### src/rtl/dmem_port_arbiter_pkg.sv
// Shared data-memory types, thread-local partition constants and arbiter FSM states.
// Pure declarations, no logic.
package dmem_port_arbiter_pkg;

  typedef logic [31:0] data_memory_address_t;
  typedef logic [31:0] data_t;

  localparam int DATA_MEMORY_WE_WIDTH = 4;
  localparam data_memory_address_t THREAD_LOCAL_MEM_BASE_ADDR = 32'h0000_8000;
  localparam int THREAD_LOCAL_MEM_PARTITION_SIZE_WORDS = 256;

  typedef enum logic [1:0] {
    RUN,
    DRAIN,
    FLUSHED
  } arb_state_t;

endpackage

### src/rtl/dmem_port_arbiter_rr_grant.sv
// Combinational round-robin picker: first set req bit at or after ptr, wrapping modulo N.
// Zero latency; no backpressure of its own.
module dmem_port_arbiter_rr_grant
  import dmem_port_arbiter_pkg::*;
#(
  parameter int N  = 16,
  parameter int IW = (N > 1) ? $clog2(N) : 1
) (
  input  logic [N-1:0]  req,
  input  logic [IW-1:0] ptr,
  output logic [IW-1:0] winner,
  output logic          grant_valid
);

  function automatic logic [IW-1:0] wrap_add(input logic [IW-1:0] base, input int k);
    int s;
    s = int'(base) + k;
    if (s >= N) s = s - N;
    return IW'(s);
  endfunction

  // Scan from the far end back toward ptr so the closest requester overwrites the rest.
  always_comb begin
    winner      = '0;
    grant_valid = 1'b0;
    for (int k = N - 1; k >= 0; k--) begin
      if (req[wrap_add(ptr, k)]) begin
        winner      = wrap_add(ptr, k);
        grant_valid = 1'b1;
      end
    end
  end

endmodule

### src/rtl/dmem_port_arbiter.sv
// Round-robin share of one BRAM port between NUM_REQ LSUs; grant drives the port in the same cycle.
// Read data returns READ_LATENCY+1 cycles after grant and cannot be back-pressured; flush FSM drains reads.
module dmem_port_arbiter
  import dmem_port_arbiter_pkg::*;
#(
  parameter int                    NUM_REQ         = 16,
  parameter int                    ADDR_WIDTH      = 32,
  parameter int                    DATA_WIDTH      = 32,
  parameter int                    WE_WIDTH        = DATA_MEMORY_WE_WIDTH,
  parameter int                    READ_LATENCY    = 1,
  parameter bit                    PARTITION_EN    = 1'b1,
  parameter logic [ADDR_WIDTH-1:0] PARTITION_BASE  = ADDR_WIDTH'(THREAD_LOCAL_MEM_BASE_ADDR),
  parameter int                    PARTITION_WORDS = THREAD_LOCAL_MEM_PARTITION_SIZE_WORDS
) (
  input  logic                          clk,
  input  logic                          reset,
  input  logic [NUM_REQ-1:0]            req_valid,
  input  logic [NUM_REQ-1:0]            req_write,
  input  logic [NUM_REQ*ADDR_WIDTH-1:0] req_addr,
  input  logic [NUM_REQ*DATA_WIDTH-1:0] req_wdata,
  output logic [NUM_REQ-1:0]            req_ready,
  output logic [NUM_REQ-1:0]            rsp_valid,
  output logic [DATA_WIDTH-1:0]         rsp_data,
  output logic                          mem_en,
  output logic [WE_WIDTH-1:0]           mem_we,
  output logic [ADDR_WIDTH-1:0]         mem_addr,
  output logic [DATA_WIDTH-1:0]         mem_din,
  input  logic [DATA_WIDTH-1:0]         mem_dout,
  input  logic                          flush_req,
  output logic                          flush_done,
  output logic                          busy
);

  localparam int IW    = $clog2(NUM_REQ);
  localparam int DEPTH = READ_LATENCY + 1;

  arb_state_t state, state_nxt;
  logic [IW-1:0]         ptr;
  logic [IW-1:0]         winner;
  logic                  any_req;
  logic                  grant;
  logic                  rd_grant;
  logic [ADDR_WIDTH-1:0] local_addr;
  logic [DEPTH-1:0]      pipe_vld;
  logic [IW-1:0]         pipe_idx [DEPTH];
  logic [DATA_WIDTH-1:0] rsp_data_q;

  dmem_port_arbiter_rr_grant #(
    .N  (NUM_REQ),
    .IW (IW)
  ) u_rr_grant (
    .req         (req_valid),
    .ptr         (ptr),
    .winner      (winner),
    .grant_valid (any_req)
  );

  // reset is active-low: no grant can leak out while it is asserted.
  assign grant    = reset && (state == RUN) && !flush_req && any_req;
  assign rd_grant = grant && !req_write[winner];

  assign local_addr = req_addr[int'(winner)*ADDR_WIDTH +: ADDR_WIDTH];

  generate
    if (PARTITION_EN) begin : g_part
      assign mem_addr = PARTITION_BASE
                      + ADDR_WIDTH'(winner) * ADDR_WIDTH'(PARTITION_WORDS)
                      + local_addr;
    end else begin : g_flat
      assign mem_addr = local_addr;
    end
  endgenerate

  assign mem_en    = grant;
  assign mem_we    = (grant && req_write[winner]) ? {WE_WIDTH{1'b1}} : '0;
  assign mem_din   = req_wdata[int'(winner)*DATA_WIDTH +: DATA_WIDTH];
  assign req_ready = grant ? (NUM_REQ'(1) << winner) : '0;

  // Last pipeline stage is the response cycle; the stage before it lines up with valid mem_dout.
  assign rsp_valid = pipe_vld[DEPTH-1] ? (NUM_REQ'(1) << pipe_idx[DEPTH-1]) : '0;
  assign rsp_data  = rsp_data_q;
  assign busy      = (|pipe_vld) | mem_en;

  always_ff @(posedge clk or negedge reset) begin
    if (!reset) begin
      ptr        <= '0;
      pipe_vld   <= '0;
      rsp_data_q <= '0;
      for (int i = 0; i < DEPTH; i++) pipe_idx[i] <= '0;
    end else begin
      pipe_vld    <= {pipe_vld[DEPTH-2:0], rd_grant};
      pipe_idx[0] <= winner;
      for (int i = 1; i < DEPTH; i++) pipe_idx[i] <= pipe_idx[i-1];
      if (grant) ptr <= (winner == IW'(NUM_REQ - 1)) ? '0 : winner + IW'(1);
      if (pipe_vld[DEPTH-2]) rsp_data_q <= mem_dout;
    end
  end

  always_ff @(posedge clk or negedge reset) begin
    if (!reset) state <= RUN;
    else        state <= state_nxt;
  end

  // Leaving DRAIN looks at the stages that will still be occupied next cycle,
  // so flush_done rises right after the final response.
  always_comb begin
    state_nxt  = state;
    flush_done = 1'b0;
    case (state)
      RUN: begin
        if (flush_req) state_nxt = DRAIN;
      end
      DRAIN: begin
        if (!flush_req)                 state_nxt = RUN;
        else if (pipe_vld[DEPTH-2:0] == '0) state_nxt = FLUSHED;
      end
      FLUSHED: begin
        flush_done = 1'b1;
        if (!flush_req) state_nxt = RUN;
      end
      default: state_nxt = RUN;
    endcase
  end

endmodule
### config.mk
export PLATFORM = ihp-sg13g2
export DESIGN_NAME = dmem_port_arbiter
export DESIGN_NICKNAME = d
export VERILOG_FILES = /design/src/rtl/dmem_port_arbiter_pkg.sv /design/src/rtl/dmem_port_arbiter_rr_grant.sv /design/src/rtl/dmem_port_arbiter.sv
export SDC_FILE = /design/constraint.sdc
export NUM_CORES = 1
export LEC_CHECK = 0
export ABC_AREA = 1
export BUFFER_PORTS_ARGS = -buffer_cell sg13g2_buf_2
export CORE_AREA = 30 30 394 397
export CTS_CLUSTER_DIAMETER = 80
export DETAILED_ROUTE_END_ITERATION = 8
export DIE_AREA = 0 0 424 427
export PLACE_DENSITY = 0.34
export SETUP_SLACK_MARGIN = 0.15
export SYNTH_ARGS = -nofsm -noshare
export SYNTH_HDL_FRONTEND = slang
export SYNTH_SLANG_ARGS = --single-unit
### constraint.sdc
create_clock -name clk -period 8 [get_ports clk]
set_input_delay 0 -clock clk [delete_from_list [all_inputs] [get_ports clk]]
set_output_delay 0 -clock clk [all_outputs]
set_load 0.01 [all_outputs]
### ihp-sg13g2_excerpts/config.mk
# From ihp-sg13g2/config.mk (excerpt)
# The design's config.mk overrides what is set with ?=.
export DONT_USE_CELLS += \
sg13g2_lgcp_1 \
sg13g2_sighold \
sg13g2_slgcp_1 \
sg13g2_dfrbp_2
export IO_PLACER_V ?= Metal2
export IO_PLACER_H ?= Metal3
export CORE_MARGIN ?= 17.5
export PLACE_DENSITY ?= 0.65
export MIN_ROUTING_LAYER    ?= Metal2
export MAX_ROUTING_LAYER    ?= Metal5
### ihp-sg13g2_excerpts/tech.lef
# From ihp-sg13g2/lef/sg13g2_tech.lef (excerpt)
LAYER Metal1
  TYPE ROUTING ;
  DIRECTION HORIZONTAL ;
  PITCH 0.42 ;
  WIDTH 0.16 ;
END Metal1
LAYER Metal2
  TYPE ROUTING ;
  DIRECTION VERTICAL ;
  PITCH 0.48 ;
  WIDTH 0.20 ;
END Metal2
LAYER Metal3
  TYPE ROUTING ;
  DIRECTION HORIZONTAL ;
  PITCH 0.42 ;
  WIDTH 0.20 ;
END Metal3
LAYER Metal4
  TYPE ROUTING ;
  DIRECTION VERTICAL ;
  PITCH 0.48 ;
  WIDTH 0.20 ;
END Metal4
LAYER Metal5
  TYPE ROUTING ;
  DIRECTION HORIZONTAL ;
  PITCH 0.42 ;
  WIDTH 0.20 ;
END Metal5
# From ihp-sg13g2/lef/sg13g2_stdcell.lef (excerpt)
SITE CoreSite
  CLASS CORE ;
  SIZE 0.48 BY 3.78 ;
END CoreSite
### ihp-sg13g2_excerpts/setRC.tcl
# From ihp-sg13g2/setRC.tcl (excerpt)
# Resistance in kohm and capacitance in pF, per um of wire. Final timing uses extracted values instead.
set_layer_rc -layer Metal2 -resistance 2.53519E-03 -capacitance 1.69121E-04
set_layer_rc -layer Metal3 -resistance 1.54329E-03 -capacitance 1.82832E-04
set_layer_rc -layer Metal4 -resistance 6.31424E-04 -capacitance 1.66454E-04
set_layer_rc -layer Metal5 -resistance 6.84051E-04 -capacitance 8.57431E-05
set_wire_rc -signal -resistance 2.07259E-03 -capacitance 1.73072E-04
set_wire_rc -clock -resistance 2.48603E-03 -capacitance 1.44812E-04
### ihp-sg13g2_excerpts/cells.lib
/* An excerpt, not the whole library; the values are those that the flow read. It holds, for a
   selection of cell families, the type with the most total area after synthesis of run 1. It also
   covers part of the worst setup path after synthesis of run 1. Delay tables are given for some
   arcs of that path. Other cells, attributes and tables are omitted. */
/* ihp-sg13g2/lib/sg13g2_stdcell_typ_1p20V_25C.lib */
library (sg13g2_stdcell_typ_1p20V_25C) {
  delay_model : table_lookup;
  capacitive_load_unit (1,pf);
  leakage_power_unit : "1pW";
  time_unit : "1ns";
  voltage_unit : "1V";
  nom_temperature : 25;
  nom_voltage : 1.2;
  operating_conditions (sg13g2_stdcell_typ_1p20V_25C) {
    process : 1;
    temperature : 25;
    voltage : 1.2;
  }
  lu_table_template (TIMING_DELAY_7x7ds1) {
    variable_1 : input_net_transition;
    variable_2 : total_output_net_capacitance;
  }
  cell (sg13g2_a21oi_1) {
    area : 9.072;
    pin (Y) {
      direction : "output";
      function : "!((A1*A2)+B1)";
      timing () {
        related_pin : "A1";
        timing_sense : negative_unate;
        timing_type : combinational;
        cell_rise (TIMING_DELAY_7x7ds1) {
          index_1 ("0.0186, 0.0966, 0.174, 0.3294, 0.6408, 1.263, 2.5074");
          index_2 ("0.001, 0.0234, 0.039, 0.0648, 0.108, 0.18, 0.3");
          values ( \
            "0.0469102, 0.178703, 0.268736, 0.417645, 0.666346, 1.08112, 1.77306", \
            "0.0726478, 0.211162, 0.301619, 0.450773, 0.700058, 1.11469, 1.80719", \
            "0.0867366, 0.238452, 0.33006, 0.479457, 0.728737, 1.14493, 1.8359", \
            "0.104241, 0.286579, 0.384197, 0.536899, 0.787412, 1.20277, 1.8944", \
            "0.123357, 0.362764, 0.476565, 0.644055, 0.90416, 1.32262, 2.015", \
            "0.142695, 0.469674, 0.613915, 0.814119, 1.10644, 1.5496, 2.25152", \
            "0.167298, 0.610371, 0.806202, 1.06678, 1.42268, 1.93598, 2.69387" \
          );
        }
      }
    }
    pin (A1) {
      direction : "input";
      capacitance : 0.00301392;
    }
    pin (A2) {
      direction : "input";
      capacitance : 0.00304949;
    }
    pin (B1) {
      direction : "input";
      capacitance : 0.00287829;
    }
  }
  cell (sg13g2_a22oi_1) {
    area : 10.8486;
    cell_leakage_power : 138.865;
    pin (Y) {
      direction : "output";
      function : "!((A1*A2)+(B1*B2))";
    }
    pin (A1) {
      direction : "input";
      capacitance : 0.00310361;
    }
    pin (A2) {
      direction : "input";
      capacitance : 0.00309569;
    }
    pin (B1) {
      direction : "input";
      capacitance : 0.00303787;
    }
    pin (B2) {
      direction : "input";
      capacitance : 0.00301539;
    }
  }
  cell (sg13g2_buf_8) {
    area : 23.5872;
    pin (X) {
      direction : "output";
      function : "A";
      timing () {
        related_pin : "A";
        timing_sense : positive_unate;
        timing_type : combinational;
        cell_rise (TIMING_DELAY_7x7ds1) {
          index_1 ("0.0186, 0.0966, 0.174, 0.3294, 0.6408, 1.263, 2.5074");
          index_2 ("0.001, 0.1872, 0.312, 0.5184, 0.864, 1.44, 2.4");
          values ( \
            "0.0558704, 0.128711, 0.172578, 0.244419, 0.365035, 0.565099, 0.898737", \
            "0.0936785, 0.167695, 0.211413, 0.283443, 0.403843, 0.604508, 0.938082", \
            "0.118276, 0.194256, 0.23788, 0.309986, 0.430223, 0.630608, 0.964049", \
            "0.153844, 0.234287, 0.277558, 0.348997, 0.468887, 0.668695, 1.00243", \
            "0.202884, 0.292883, 0.335451, 0.406911, 0.526009, 0.725633, 1.05896", \
            "0.269509, 0.377137, 0.419155, 0.489546, 0.608051, 0.806617, 1.13888", \
            "0.359444, 0.487487, 0.536873, 0.606497, 0.725066, 0.923544, 1.25452" \
          );
        }
      }
    }
    pin (A) {
      direction : "input";
      capacitance : 0.00856578;
    }
  }
  cell (sg13g2_dfrbpq_1) {
    area : 48.9888;
    cell_leakage_power : 510.516;
    pin (Q) {
      direction : "output";
      function : "IQ";
    }
    pin (CLK) {
      direction : "input";
      capacitance : 0.00276968;
    }
    pin (D) {
      direction : "input";
      capacitance : 0.00141962;
    }
    pin (RESET_B) {
      direction : "input";
      capacitance : 0.00508666;
    }
    ff (IQ,IQN) {
      clear : "RESET_B'";
      clocked_on : "CLK";
      next_state : "D";
    }
  }
  cell (sg13g2_nand3_1) {
    area : 9.072;
    cell_leakage_power : 87.1848;
    pin (Y) {
      direction : "output";
      function : "!(A*B*C)";
    }
    pin (A) {
      direction : "input";
      capacitance : 0.00287977;
    }
    pin (B) {
      direction : "input";
      capacitance : 0.00300949;
    }
    pin (C) {
      direction : "input";
      capacitance : 0.00297917;
    }
  }
  cell (sg13g2_nor3_2) {
    area : 16.3296;
    pin (Y) {
      direction : "output";
      function : "!(A+B+C)";
      timing () {
        related_pin : "C";
        timing_sense : negative_unate;
        timing_type : combinational;
        cell_rise (TIMING_DELAY_7x7ds1) {
          index_1 ("0.0186, 0.0966, 0.174, 0.3294, 0.6408, 1.263, 2.5074");
          index_2 ("0.001, 0.0468, 0.078, 0.1296, 0.216, 0.36, 0.6");
          values ( \
            "0.0462979, 0.253526, 0.390759, 0.617562, 0.997037, 1.62928, 2.68308", \
            "0.0695274, 0.282839, 0.420789, 0.648393, 1.02916, 1.66096, 2.71514", \
            "0.0837911, 0.313448, 0.451341, 0.678827, 1.05892, 1.69223, 2.74592", \
            "0.103388, 0.372808, 0.514885, 0.74282, 1.1224, 1.75539, 2.80949", \
            "0.131708, 0.469908, 0.631673, 0.872589, 1.25616, 1.88833, 2.94145", \
            "0.171893, 0.606864, 0.806901, 1.08925, 1.50625, 2.1514, 3.20189", \
            "0.229713, 0.794729, 1.05377, 1.40776, 1.91268, 2.63493, 3.73142" \
          );
        }
      }
    }
    pin (A) {
      direction : "input";
      capacitance : 0.00575969;
    }
    pin (B) {
      direction : "input";
      capacitance : 0.0057518;
    }
    pin (C) {
      direction : "input";
      capacitance : 0.00557185;
    }
  }
}
Word level (Yosys, flattened, before mapping)
Cells that the tools add are included.
- add/sub/neg operators: 34
- order comparisons: 33
- equal/unequal tests: 6
- shift-type cells: 4
- mux-type cells: 92
- bitwise operators: 1
- reductions and logical operators: 10
- operators with widths (kind ; number):
    variable part select 512 x 10 -> 32 bit ; 2
    two-way mux 4 bit ; 34
    less-than comparator 4 x 5 -> 1 bit (second input constant) ; 17
    >= comparator 5 bit (second input constant) ; 15
    binary-select mux 1 bit (select 4 bit) ; 17
    subtractor 4 x 1 -> 4 bit (second input constant) ; 16
    adder 4 x 4 -> 5 bit (second input constant) ; 8
    two-way mux 1 bit ; 34
    adder 17 x 32 -> 32 bit ; 1
    two-way mux 16 bit ; 2
    left shift 1 x 4 -> 16 bit (first input constant) ; 2
    adder 4 x 3 -> 5 bit (second input constant) ; 4
    adder 16 x 12 -> 17 bit (first input constant) ; 1
    adder 4 x 2 -> 5 bit (second input constant) ; 2
    two-way mux 2 bit ; 4
    one-hot mux 2 bit (3 select lines) ; 1
    adder 4 x 1 -> 5 bit (second input constant) ; 1
    >= comparator 4 x 5 -> 1 bit (second input constant) ; 1
    logical AND 1 bit ; 5
    adder 4 x 1 -> 4 bit (second input constant) ; 1
    == test 4 bit (second input constant) ; 1
    != test 2 bit (second input constant) ; 2
    != test 3 bit (second input constant) ; 1
    AND reduction 3 bit ; 1
    other kinds (6) ; 7
- bits in registers: 48
- input bits: 1091
- output and inout port bits: 135
- logic and storage cells: 186

Logic depth before layout (Yosys ltp)
Gate-level depths: netlist of run 1.
- depth after elaboration: 25
- mapped depth: 51
- gate-level depth less buffers: 45

By module
Synthesis of run 1 repeated with hierarchy kept, for this count alone.
- cells, all modules: 1891
- area total of the unflattened synthesis: 19798.5 um2
- modules (own cells, without submodules) (module ; times used ; cells each ; area an instance (um2) ; sequential area each (um2)):
    dmem_port_arbiter ; 1 ; 1547 ; 16910.0 ; 2351.5
    dmem_port_arbiter_rr_grant ; 1 ; 344 ; 2888.5 ; 0.0

Worst setup path before layout of run 1
OpenSTA, ideal clock, no wires.
- path type: register to output
- from: reg ptr[0]
- to: out mem_addr[31]
- arrival time: 3353 ps
- path slack: 4647 ps
- stages on the path, launching flop included: 46
- path buffers: 6
- path through: dfrbpq_1 > buf_8 > buf_8 > nand3_1 > nand2_2 > buf_8 > nand3_1 > nand2_2 > nor2_2 > nor2_2 > nand2_1 > a21oi_1 > o21ai_1 > a21oi_2 > nand2_2 > nand2_2 > nand2_2 > nand2_2 > (+10 left out) > nor2_1 > nor2b_2 > nand2_2 > nand2_2 > nand2_2 > o21ai_1 > nand2_2 > nand2_2 > nand4_1 > nand2_2 > nand3_1 > buf_4 > nor3_2 > inv_2 > nor2_2 > nand3_1 > nor2b_2 > xor2_1
- longest elaborated chain between the ends: 23
- RTL lines (what ; RTL line ; RTL):
    start: declaration ; dmem_port_arbiter.sv:38 ; logic [IW-1:0] ptr;
    start signal: assignment ; dmem_port_arbiter.sv:94 ; if (grant) ptr <= (winner == IW'(NUM_REQ - 1)) ? '0 : winner + IW'(1);
    adder 4 x 4 -> 5 bit ; dmem_port_arbiter_rr_grant.sv:17 ; s = int'(base) + k;
    subtractor 4 x 1 -> 4 bit or >= comparator 5 bit (tied branches) ; dmem_port_arbiter_rr_grant.sv:18 ; if (s >= N) s = s - N;
    two-way mux 4 bit ; dmem_port_arbiter_rr_grant.sv:18 ;
    binary-select mux 1 bit (select 4 bit) ; dmem_port_arbiter_rr_grant.sv:27 ; if (req[wrap_add(ptr, k)]) begin
    two-way mux 1 bit (implied by the code) ; dmem_port_arbiter_rr_grant.sv:27 ;
    two-way mux 4 bit (15 in a row) ; dmem_port_arbiter_rr_grant.sv:27 ;
    two-way mux 4 bit (*) ; dmem_port_arbiter_rr_grant.sv:27 ;
    variable part select 512 x 10 -> 32 bit or adder 16 x 12 -> 17 bit (tied branches) ; dmem_port_arbiter.sv:62, dmem_port_arbiter.sv:67 ;
    adder 17 x 32 -> 32 bit (*) ; dmem_port_arbiter.sv:68 ; + local_addr;
    end: declaration ; dmem_port_arbiter.sv:26 ; output logic [ADDR_WIDTH-1:0] mem_addr,
Every way passes the cells marked *; elsewhere a longest branch is shown, timed or not. The select of a mux whose other input is x is not followed.

Worst setup path in the final report of run 1
- from: reg ptr[0]
- to: out mem_din[1]
- longest elaborated chain between the ends: 22
- RTL lines (what ; RTL line ; RTL):
    adder 4 x 4 -> 5 bit ; dmem_port_arbiter_rr_grant.sv:17 ;
    subtractor 4 x 1 -> 4 bit or >= comparator 5 bit (tied branches) ; dmem_port_arbiter_rr_grant.sv:18 ;
    two-way mux 4 bit ; dmem_port_arbiter_rr_grant.sv:18 ;
    binary-select mux 1 bit (select 4 bit) ; dmem_port_arbiter_rr_grant.sv:27 ;
    two-way mux 1 bit (implied by the code) ; dmem_port_arbiter_rr_grant.sv:27 ;
    two-way mux 4 bit (15 in a row) ; dmem_port_arbiter_rr_grant.sv:27 ;
    two-way mux 4 bit (*) ; dmem_port_arbiter_rr_grant.sv:27 ;
    variable part select 512 x 10 -> 32 bit (*) ; dmem_port_arbiter.sv:76 ; assign mem_din = req_wdata[int'(winner)*DATA_WIDTH +: DATA_WIDTH];
    end: declaration ; dmem_port_arbiter.sv:27 ; output logic [DATA_WIDTH-1:0] mem_din,
Marks and branches as above.

Cells and area after synthesis of run 1, for the excerpt's cell types
- instances and area (cell type ; number ; area (um2)):
    a22oi_1 ; 346 ; 3753.6
    nand3_1 ; 354 ; 3211.5
    dfrbpq_1 ; 48 ; 2351.5
    a21oi_1 ; 136 ; 1233.8
    buf_8 ; 15 ; 353.8
    nor3_2 ; 2 ; 32.7
    types not in the excerpt (30) ; 967 ; 8981.3
    total ; 1868 ; 19918.1

Cell delays on the worst setup path before layout of run 1
OpenSTA, ideal clock, no wires.
- path type: register to output
- launch clock arrival: 0.0000 ns
- arcs (cell type ; timing arc ; edges ; input transition (ns) ; fanout ; load capacitance (pF) ; cell delay (ns)):
    dfrbpq_1 ; CLK -> Q ; rise -> rise ; 0.0000 ; 1 ; 0.0087 ; 0.1698
    buf_8 ; A -> X ; rise -> rise ; 0.0467 ; 5 ; 0.0485 ; 0.0882
    buf_8 ; A -> X ; rise -> rise ; 0.0384 ; 10 ; 0.0352 ; 0.0789
    nand3_1 ; B -> Y ; rise -> fall ; 0.0317 ; 2 ; 0.0105 ; 0.1159
    nand2_2 ; B -> Y ; fall -> rise ; 0.1103 ; 1 ; 0.0087 ; 0.0659
    buf_8 ; A -> X ; rise -> rise ; 0.0479 ; 7 ; 0.0217 ; 0.0782
    nand3_1 ; C -> Y ; rise -> fall ; 0.0257 ; 2 ; 0.0083 ; 0.1040
    nand2_2 ; A -> Y ; fall -> rise ; 0.0951 ; 2 ; 0.0087 ; 0.0538
    nor2_2 ; B -> Y ; rise -> fall ; 0.0465 ; 2 ; 0.0083 ; 0.0380
    nor2_2 ; B -> Y ; fall -> rise ; 0.0491 ; 3 ; 0.0118 ; 0.0745
    nand2_1 ; A -> Y ; rise -> fall ; 0.0706 ; 2 ; 0.0062 ; 0.0700
    a21oi_1 ; A1 -> Y ; fall -> rise ; 0.0559 ; 1 ; 0.0035 ; 0.0745
    (+22 left out) ; -- ; -- ; -- ; -- ; -- ; --
    nand2_2 ; A -> Y ; rise -> fall ; 0.1706 ; 1 ; 0.0055 ; 0.0741
    nand2_2 ; A -> Y ; fall -> rise ; 0.0543 ; 4 ; 0.0140 ; 0.0509
    nand4_1 ; A -> Y ; rise -> fall ; 0.0480 ; 2 ; 0.0106 ; 0.1446
    nand2_2 ; A -> Y ; fall -> rise ; 0.1545 ; 3 ; 0.0111 ; 0.0697
    nand3_1 ; A -> Y ; rise -> fall ; 0.0567 ; 1 ; 0.0036 ; 0.0725
    buf_4 ; A -> X ; fall -> fall ; 0.0604 ; 4 ; 0.0159 ; 0.0929
    nor3_2 ; C -> Y ; fall -> rise ; 0.0286 ; 4 ; 0.0169 ; 0.1214
    inv_2 ; A -> Y ; rise -> fall ; 0.1412 ; 2 ; 0.0079 ; 0.0540
    nor2_2 ; B -> Y ; fall -> rise ; 0.0382 ; 4 ; 0.0137 ; 0.0768
    nand3_1 ; A -> Y ; rise -> fall ; 0.0773 ; 2 ; 0.0106 ; 0.1251
    nor2b_2 ; A -> Y ; fall -> rise ; 0.1167 ; 1 ; 0.0052 ; 0.0685
    xor2_1 ; B -> X ; rise -> rise ; 0.0570 ; 1 ; 0.0100 ; 0.1424
- arrival time: 3.3527 ns
- required time: 8.0000 ns
- path slack: 4.6473 ns

==> results of run 1 <==
cells by family (layout without fill, tap and decap cells):
| family | Yosys count | in the layout | share of synthesized area (%) |
|---|---|---|---|
| compound gates | 583 | 583 | 31.8 |
| xor+xnor | 27 | 27 | 1.97 |
| buf+inv | 252 | 1545 | 11.6 |
| flops | 48 | 48 | 11.8 |
| mux | 33 | 33 | 3.01 |
| other cells | 0 | 7 | 0 |
| simple gates | 925 | 925 | 39.8 |
per-layer routing:
metal	GRT usage [%]	vias to the layer above	wire [um]
Metal1	-	9576	-
Metal2	28.0	10600	87700
Metal3	22.5	929	91000
Metal4	0.440	96	6660
Metal5	0.267	-	1680
worst max-delay path, delay by kind of cell, from the launching register on:
family                 cells  cell delay (ns)
and+or+nand+nor           27             2.12
AOI/OAI and AO/OA          1             0.11
buffers and inverters     17             3.48
DFF                        1             0.19
cell usage after synthesis (25+ instances only):
cell	number	area share, %
nand2_1	356	13
nand3_1	354	16
a22oi_1	346	19
a21oi_1	136	6.2
buf_1	127	4.6
a221oi_1	71	5.2
nand2_2	60	3.3
dfrbpq_1	48	12
inv_1	41	1.1
nor2_1	40	1.5
buf_2	37	1.7
mux2_1	33	3.0
nor2b_1	25	1.1
sequential cells by signal, indices dropped and copies added, names as in the netlist:
| name | cells |
|---|---|
| rsp_data | 32 |
| pipe_idx | 8 |
| ptr | 4 |
| pipe_vld | 2 |
| state | 2 |
cell type report:
cell class                      instances  area share, %
Clock buffer                            9           1.30
Sequential cell                        48           7.49
Inverter                               51           1.01
Multi-Input combinational cell       1568           48.7
Antenna cell                            7          0.121
Timing Repair Buffer                 1485           41.4
layout by cell type, fill, tap and decap left out, types with 9 or more instances in the layout:
master / synthesis / final
nor4_1: 20 / 20
nor2b_1: 25 / 25
xnor2_1: 18 / 18
o21ai_1: 20 / 20
buf_16: 2 / 9
inv_1: 41 / 41
nor2_1: 40 / 40
nand3_1: 354 / 354
a21oi_1: 136 / 136
nor2_2: 18 / 18
xor2_1: 9 / 9
buf_2: 37 / 1226
nand2_1: 356 / 356
nand4_1: 14 / 14
mux2_1: 33 / 33
nand2_2: 60 / 60
a22oi_1: 346 / 346
a221oi_1: 71 / 71
buf_1: 127 / 259
nor3_1: 17 / 17
dfrbpq_1: 48 / 48
worst min path at each step:
stage | cells past startpoint | endpoint | startpoint
2_1_floorplan | 2 | state[1]$_DFFE_PN0P_ | flush_req
3_5_place_dp | 2 | state[0]$_DFFE_PN0P_ | flush_req
4_1_cts | 2 | state[0]$_DFFE_PN0P_ | flush_req
5_1_grt | 2 | rsp_data[13]$_DFFE_PN0P_ | mem_dout[13]
3_3_place_gp | 3 | state[1]$_DFFE_PN0P_ | flush_req
6_report | 2 | state[0]$_DFFE_PN0P_ | flush_req
metrics by stage:
stage / hold WS, ns / instance area, um^2
global route: 0.00669 / 31400
global placement: 0.179 / 30900
floorplan: 0.0874 / 19900
CTS: 0.00310 / 31300
detailed placement: 0.185 / 30900
finish: 0.0185 / 31400
==> flow_metrics.tcl, run 1 <==
set metrics [dict create \
    syn_avg_cell_area_um2 10.7 \
    grtUsageTotal_pct 12.7 \
    core_um2 133000 \
    critPathLaunch "ptr[0]$_DFFE_PN0P_" \
    cts_repair_resize_count 0 \
    dp_cells 3152 \
    fin_cells 3168 \
    nWellTaps 0 \
    io_buffers 1225 \
    vias 21200 \
    fp-row-count 97 \
    clock_tree.root_cell "buf_16" \
    drv_cap 0 \
    rr_endpoint "pipe_vld[0]$_DFF_PN0_" \
    cts_tree "built" \
    drive_above_1_share_pct 42.3 \
    yosysWarnings 1 \
    cpMostUsedCell "nand2_2" \
    dr.pass1.iters 5 \
    final_util_pct 23.6 \
    worstMarginPinSlew_ns 0.480 \
    grt_overflow 0 \
    n_fill_cell 10100 \
    crit_type "reg2out" \
    ys_types 36 \
    drv_slew 0 \
    slowest_stage "buf_1" \
    die_h_um 427 \
    critPathRequiredTime_ns 8.00 \
    status "complete, no violations" \
    fin_setup_tns_ns 0 \
    ys_ff_latch 48 \
    gp_congestion 0.728 \
    routedWlPerCell_um 59.0 \
    arrival_ns 6.04 \
    start_util_pct 15.0 \
    place_hpwl_um 172000 \
    routed_wl_um 187000 \
    max_stage_delay_ns 0.28 \
    cts.sinks 48 \
    dp_slack_ns 2.16 \
    r2r_cells 31 \
    min_path_type "in2reg" \
    drtAntennaViolNets 0 \
    multi_input_area_um2 15300 \
    endpoint "mem_din[1]" \
    skew_ns 0.00728 \
    clock_path_buffers 2 \
    grt_pass1_vias 21700 \
    setup_violations 0 \
    hold_buffers 0 \
    finalCritPeriodShare_pct 75.5 \
    die-area_um2 181000 \
    cts_setup_buffers 0 \
    hold_viol_final 0 \
    crit_path_end_kind "output pin" \
    syn_to_final_growth_pct 57.5 \
    startpoint_type "register" \
    rsz0062_at_grt "no" \
    insertion_delay_ns 0.17 \
    nets 4254 \
    drc_errors 0 \
    ys_seq_area_share_pct 11.8 \
    syn_nets 2959 \
    r2r_slack_ns 4.07 \
    cp_max_fo 8 \
    grt_first_pass_wirelength_um 235000 \
    fin_crit_ns 6.04 \
    h-tree-depth 3 \
    max_clock_freq_mhz 165 \
    register_area_um2 2350 \
    timing.final.ws_setup_ns 1.96 \
    viasPerCell 6.70 \
    die_w_um 424 \
    netlist_instances 1868 \
    grt_max_degree 9 \
    antenna_found_initial 10 \
    drv_fanout 0 \
    yosys_most_used_dff "dfrbpq_1" \
    clk_pin_slew_ns 0.02 \
    relSlewSlack_pct 80.8 \
    worstReg2RegStart "ptr[0]$_DFFE_PN0P_" \
    synth_area_um2 19900 \
    initialDrtViolationCount 1637 \
    numCtsBuffers 9 \
    ios 1226 \
]
Power of run 1 is not shown: default switching activity piles up to over one toggle a cycle in this logic, so the estimate is an artifact.
==> run 2: changes to the inputs <==
CORE_AREA = 30 30 385 388   (was 30 30 394 397)
DIE_AREA = 0 0 415 418   (was 0 0 424 427)
PLACE_DENSITY = 0.36   (was 0.34)
clock period = 6.1 ns   (was 8 ns; I/O delays follow)
==> run 2 against run 1 <==
Register-to-register slack worse by 1.8 ns. First-iteration DRC count up 4.6%. Utilization up 1.4 points. Worst setup slack worse by 1.2 ns. Global-route usage up 0.45 points. Hold slack worse by 0.0023 ns. Cell count up 0.22%. Sequential cell count unchanged. Clock skew down 0.0031 ns. Critical path depth down 3. Die area down 4.2%.
==> flow_metrics.tcl, run 2 (synthesis gave the netlist of run 1 again) <==
set metrics [dict create \
    drc_errors 0 \
    die_w_um 415 \
    crit_type "reg2out" \
    fp-row-count 94 \
    status "complete, no violations" \
    core_um2 126000 \
    viasPerCell 6.67 \
    die-area_um2 173000 \
    finalCritPeriodShare_pct 88.2 \
    grt_pass1_vias 22000 \
    crit_path_end_kind "output pin" \
    grt_overflow 0 \
    min_path_type "in2reg" \
    place_hpwl_um 171000 \
    startpoint_type "register" \
    largest_reg_flops 32 \
    dr.pass1.iters 5 \
    cp_max_fo 8 \
    insertion_delay_ns 0.17 \
    skew_ns 0.00422 \
    drtAntennaViolNets 0 \
    grt_first_pass_wirelength_um 235000 \
    vias 21200 \
    clock_path_buffers 2 \
    nWellTaps 0 \
    cts_repair_resize_count 0 \
    cts_setup_buffers 0 \
    dp_slack_ns 0.953 \
    drv_cap 0 \
    cpMostUsedCell "buf_1" \
    hold_buffers 5 \
    drv_slew 0 \
    final_util_pct 25.0 \
    cts_tree "built" \
    timing.final.ws_setup_ns 0.718 \
    r2r_slack_ns 2.26 \
    highest_layer "Metal5" \
    rsz0062_at_grt "no" \
    start_util_pct 15.8 \
    worstMarginPinSlew_ns 0.647 \
    max_clock_freq_mhz 186 \
    register_area_um2 2350 \
    max_stage_delay_ns 0.24 \
    antenna_found_initial 9 \
    fin_setup_tns_ns 0 \
    multi_input_area_um2 15300 \
    syn_to_final_growth_pct 58.0 \
    n_fill_cell 9472 \
    clk_pin_slew_ns 0.02 \
    routed-wl-metal4_um 7990 \
    setup_violations 0 \
    cts.sinks 48 \
    nets 4263 \
    critPathRequiredTime_ns 6.10 \
    routed_wl_um 185000 \
    fin_area_um2 31500 \
    relSlewSlack_pct 74.2 \
    routedWlPerCell_um 58.4 \
    gp_congestion 0.738 \
    clock_tree.root_cell "buf_16" \
    numCtsBuffers 9 \
    post_dp_cell_area_um2 31000 \
    grtUsageTotal_pct 13.1 \
    drv_fanout 0 \
    arrival_ns 5.38 \
    h-tree-depth 3 \
    hold_viol_final 0 \
    drive_above_1_share_pct 42.1 \
    layout_common_cells "buf_2, nand2_1, nand3_1, a22oi_1, buf_1" \
    io_buffers 1225 \
    die_h_um 418 \
    slowest_stage "xor2_1" \
    wl_metal2_um 85400 \
    final_common_cell "buf_2" \
    grt_max_degree 9 \
    initialDrtViolationCount 1712 \
    ios 1226 \
    fin_crit_ns 5.38 \
    wl_metal3_um 90900 \
]
-- run 2: cell count changes in the layout (fill, tap and decap cells not counted) --
cell / change
buf_1: +5
dlygate4sd3_1: +5
antennanp: -2
buf_2: -1
-- run 2: final timing paths --
path	start	to	cells after the start
setup reg to reg	ptr[0]$_DFFE_PN0P_	pipe_idx[7]$_DFF_PN0_	25
max in group asynchronous	reset	rsp_data[28]$_DFFE_PN0P_	4
min in group asynchronous	reset	pipe_idx[5]$_DFF_PN0_	1
setup / recovery	ptr[0]$_DFFE_PN0P_	mem_din[19]	42
hold reg to reg	pipe_idx[6]$_DFF_PN0_	pipe_idx[2]$_DFF_PN0_	0
hold / removal	flush_req	state[1]$_DFFE_PN0P_	3
-- run 2: metrics by stage --
step / cells / hold WS (ns)
after global routing: 3174 / 0.000945
after CTS: 3170 / 0.0000260
after floorplan: 1868 / 0.0874
after detailed placement: 3156 / 0.184
after global placement: 3156 / 0.182
final: 3175 / 0.0162
-- run 2: final cells by class --
cell class	instances	share of cell area (%)
Multi-Input combinational cell	1568	48.5
Sequential cell	48	7.47
Clock buffer	9	1.30
Antenna cell	5	0.0864
Inverter	51	1.01
Timing Repair Buffer	1494	41.6
-- run 2: critical path: cells and delay by family (launching register included) --
kind                      cells  cell delay [ns]
DFF                           1             0.20
xor gates and xnor gates      1             0.24
and+or+nand+nor              25             1.67
buffers and inverters        15             2.96
AOI/OAI and AO/OA             1             0.14
-- run 2: layer usage --
metal   GRT usage, %  vias up
Metal1             -     9586
Metal5         0.290        -
Metal2          28.7    10600
Metal4         0.675       64
Metal3          23.3      964
Power of run 2 is left out for the same reason.
==> run 3: changes to the inputs <==
--- a/constraint.sdc
+++ b/constraint.sdc
@@ -3,2 +3,2 @@
 set_output_delay 0 -clock clk [all_outputs]
-set_load 0.01 [all_outputs]
+set_load 0.1 [all_outputs]
==> run 3 against run 2 <==
Sequential share of layout area down 0.069 points. Clock skew up 0.0037 ns. Critical path depth down 1. Worst setup slack worse by 0.058 ns. Routed wire length down 0.69%. Critical path type unchanged. Via count down 0.43%. Sequential cell count unchanged. Die area unchanged. First-iteration DRC count up 4.6%. Register-to-register slack better by 0.18 ns.
==> flow_metrics.tcl, run 3 (synthesis gave the netlist of run 1 again) <==
set metrics [dict create \
    drv_slew 0 \
    nets 4260 \
    clock_tree.root_cell "buf_16" \
    dr.pass1.iters 5 \
    routed_wl_um 184000 \
    final_common_cell "buf_2" \
    drv_fanout 0 \
    grt_pass1_vias 21700 \
    n_fill_cell 9477 \
    drc_errors 0 \
    io_buffers 1225 \
    min_path_type "in2reg" \
    layout_common_cells "buf_2, nand2_1, nand3_1, a22oi_1, buf_1" \
    highest_layer "Metal5" \
    skew_ns 0.00797 \
    nWellTaps 0 \
    ios 1226 \
    grt_first_pass_wirelength_um 233000 \
    clk_pin_slew_ns 0.02 \
    h-tree-depth 3 \
    cp_max_fo 8 \
    grtUsageTotal_pct 13.1 \
    slowest_stage "buf_2" \
    start_util_pct 15.8 \
    core_um2 126000 \
    fp-row-count 94 \
    startpoint_type "register" \
    critPathRequiredTime_ns 6.10 \
    crit_type "reg2out" \
    cts_tree "built" \
    insertion_delay_ns 0.17 \
    worstMarginPinSlew_ns 0.512 \
    die_h_um 418 \
    grt_max_degree 9 \
    fin_crit_ns 5.44 \
    wl_metal2_um 83400 \
    antenna_found_initial 10 \
    cts.sinks 48 \
    crit_path_end_kind "output pin" \
    clock_path_buffers 2 \
    hold_viol_final 0 \
    routed-wl-metal4_um 7770 \
    rsz0062_at_grt "no" \
    die-area_um2 173000 \
    gp_congestion 0.729 \
    viasPerCell 6.65 \
    relSlewSlack_pct 79.6 \
    die_w_um 415 \
    vias 21100 \
    syn_to_final_growth_pct 59.4 \
    drtAntennaViolNets 0 \
    fin_setup_tns_ns 0 \
    largest_reg_flops 32 \
    arrival_ns 5.44 \
    cpMostUsedCell "buf_1" \
    max_clock_freq_mhz 184 \
    finalCritPeriodShare_pct 89.2 \
    max_stage_delay_ns 0.25 \
    drive_above_1_share_pct 42.5 \
    initialDrtViolationCount 1791 \
    grt_overflow 0 \
    place_hpwl_um 169000 \
    routedWlPerCell_um 58.1 \
    drv_cap 0 \
    wl_metal3_um 91600 \
    numCtsBuffers 9 \
    cts_setup_buffers 0 \
    status "complete, no violations" \
    setup_violations 0 \
]
[run 3: cell count changes in the layout (fill, tap and decap cells not counted), sizes merged]
| cell | change |
|---|---|
| buf | +1 |
| dlygate4sd3 | -4 |
| antennanp | -2 |
[run 3: stage by stage]
step | instances | area, um^2 | util (%) | setup slack (ns) | hold slack, ns
detailed placement | 3157 | 31300 | 24.9 | 0.793 | 0.179
floorplan | 1868 | 19900 | - | 1.99 | 0.0874
global route | 3169 | 31800 | 25.2 | 0.166 | 0.0134
CTS | 3167 | 31800 | 25.2 | 0.602 | 0.0104
global placement | 3157 | 31300 | 24.9 | 0.797 | 0.178
finish | 3170 | 31800 | 25.2 | 0.660 | 0.0255
[run 3: layout make-up]
class	instances	area, um^2	area share, %
multi-input cells	1568	15300	48.1
diodes	3	16.3	0.0514
clock buffers	9	408	1.28
repair buffers	1491	13400	42.2
flip-flops and latches	48	2350	7.40
inverters	51	318	0.999
[run 3: critical path, delay by kind of cell, from the launching register on]
family                 cells  cell delay (ns)
AOI/OAI and AO/OA          4             0.41
buffers and inverters     16             2.91
DFF                        1             0.23
and+or+nand+nor           21             1.69
[run 3: metal layers]
metal   up-vias  GRT usage (%)
Metal5        -          0.198
Metal4       72          0.418
Metal3      937           23.7
Metal2    10500           28.3
Metal1     9580              -
[run 3: path summary, 6_finish.rpt]
| path | cells after the start | endpoint | start | slack [ns] |
|---|---|---|---|---|
| min in group asynchronous | 1 | ptr[0]$_DFFE_PN0P_ | reset | 0.09 |
| max in group asynchronous | 4 | rsp_data[21]$_DFFE_PN0P_ | reset | 5.25 |
| worst max register to register | 29 | pipe_vld[0]$_DFF_PN0_ | ptr[0]$_DFFE_PN0P_ | 2.44 |
| worst max-delay path | 41 | mem_din[5] | ptr[0]$_DFFE_PN0P_ | 0.66 |
| worst min register to register | 0 | pipe_idx[2]$_DFF_PN0_ | pipe_idx[6]$_DFF_PN0_ | 0.19 |
| worst min-delay path | 2 | rsp_data[27]$_DFFE_PN0P_ | mem_dout[27] | 0.03 |
[run 3: timing repair]
item                                    4_1_cts  5_1_grt
hold buffers                                  1        0
resized for setup                             0        5
hold endpoints to repair                      1        0
endpoints found under the setup margin        0       13
Power of run 3 is left out for the same reason.
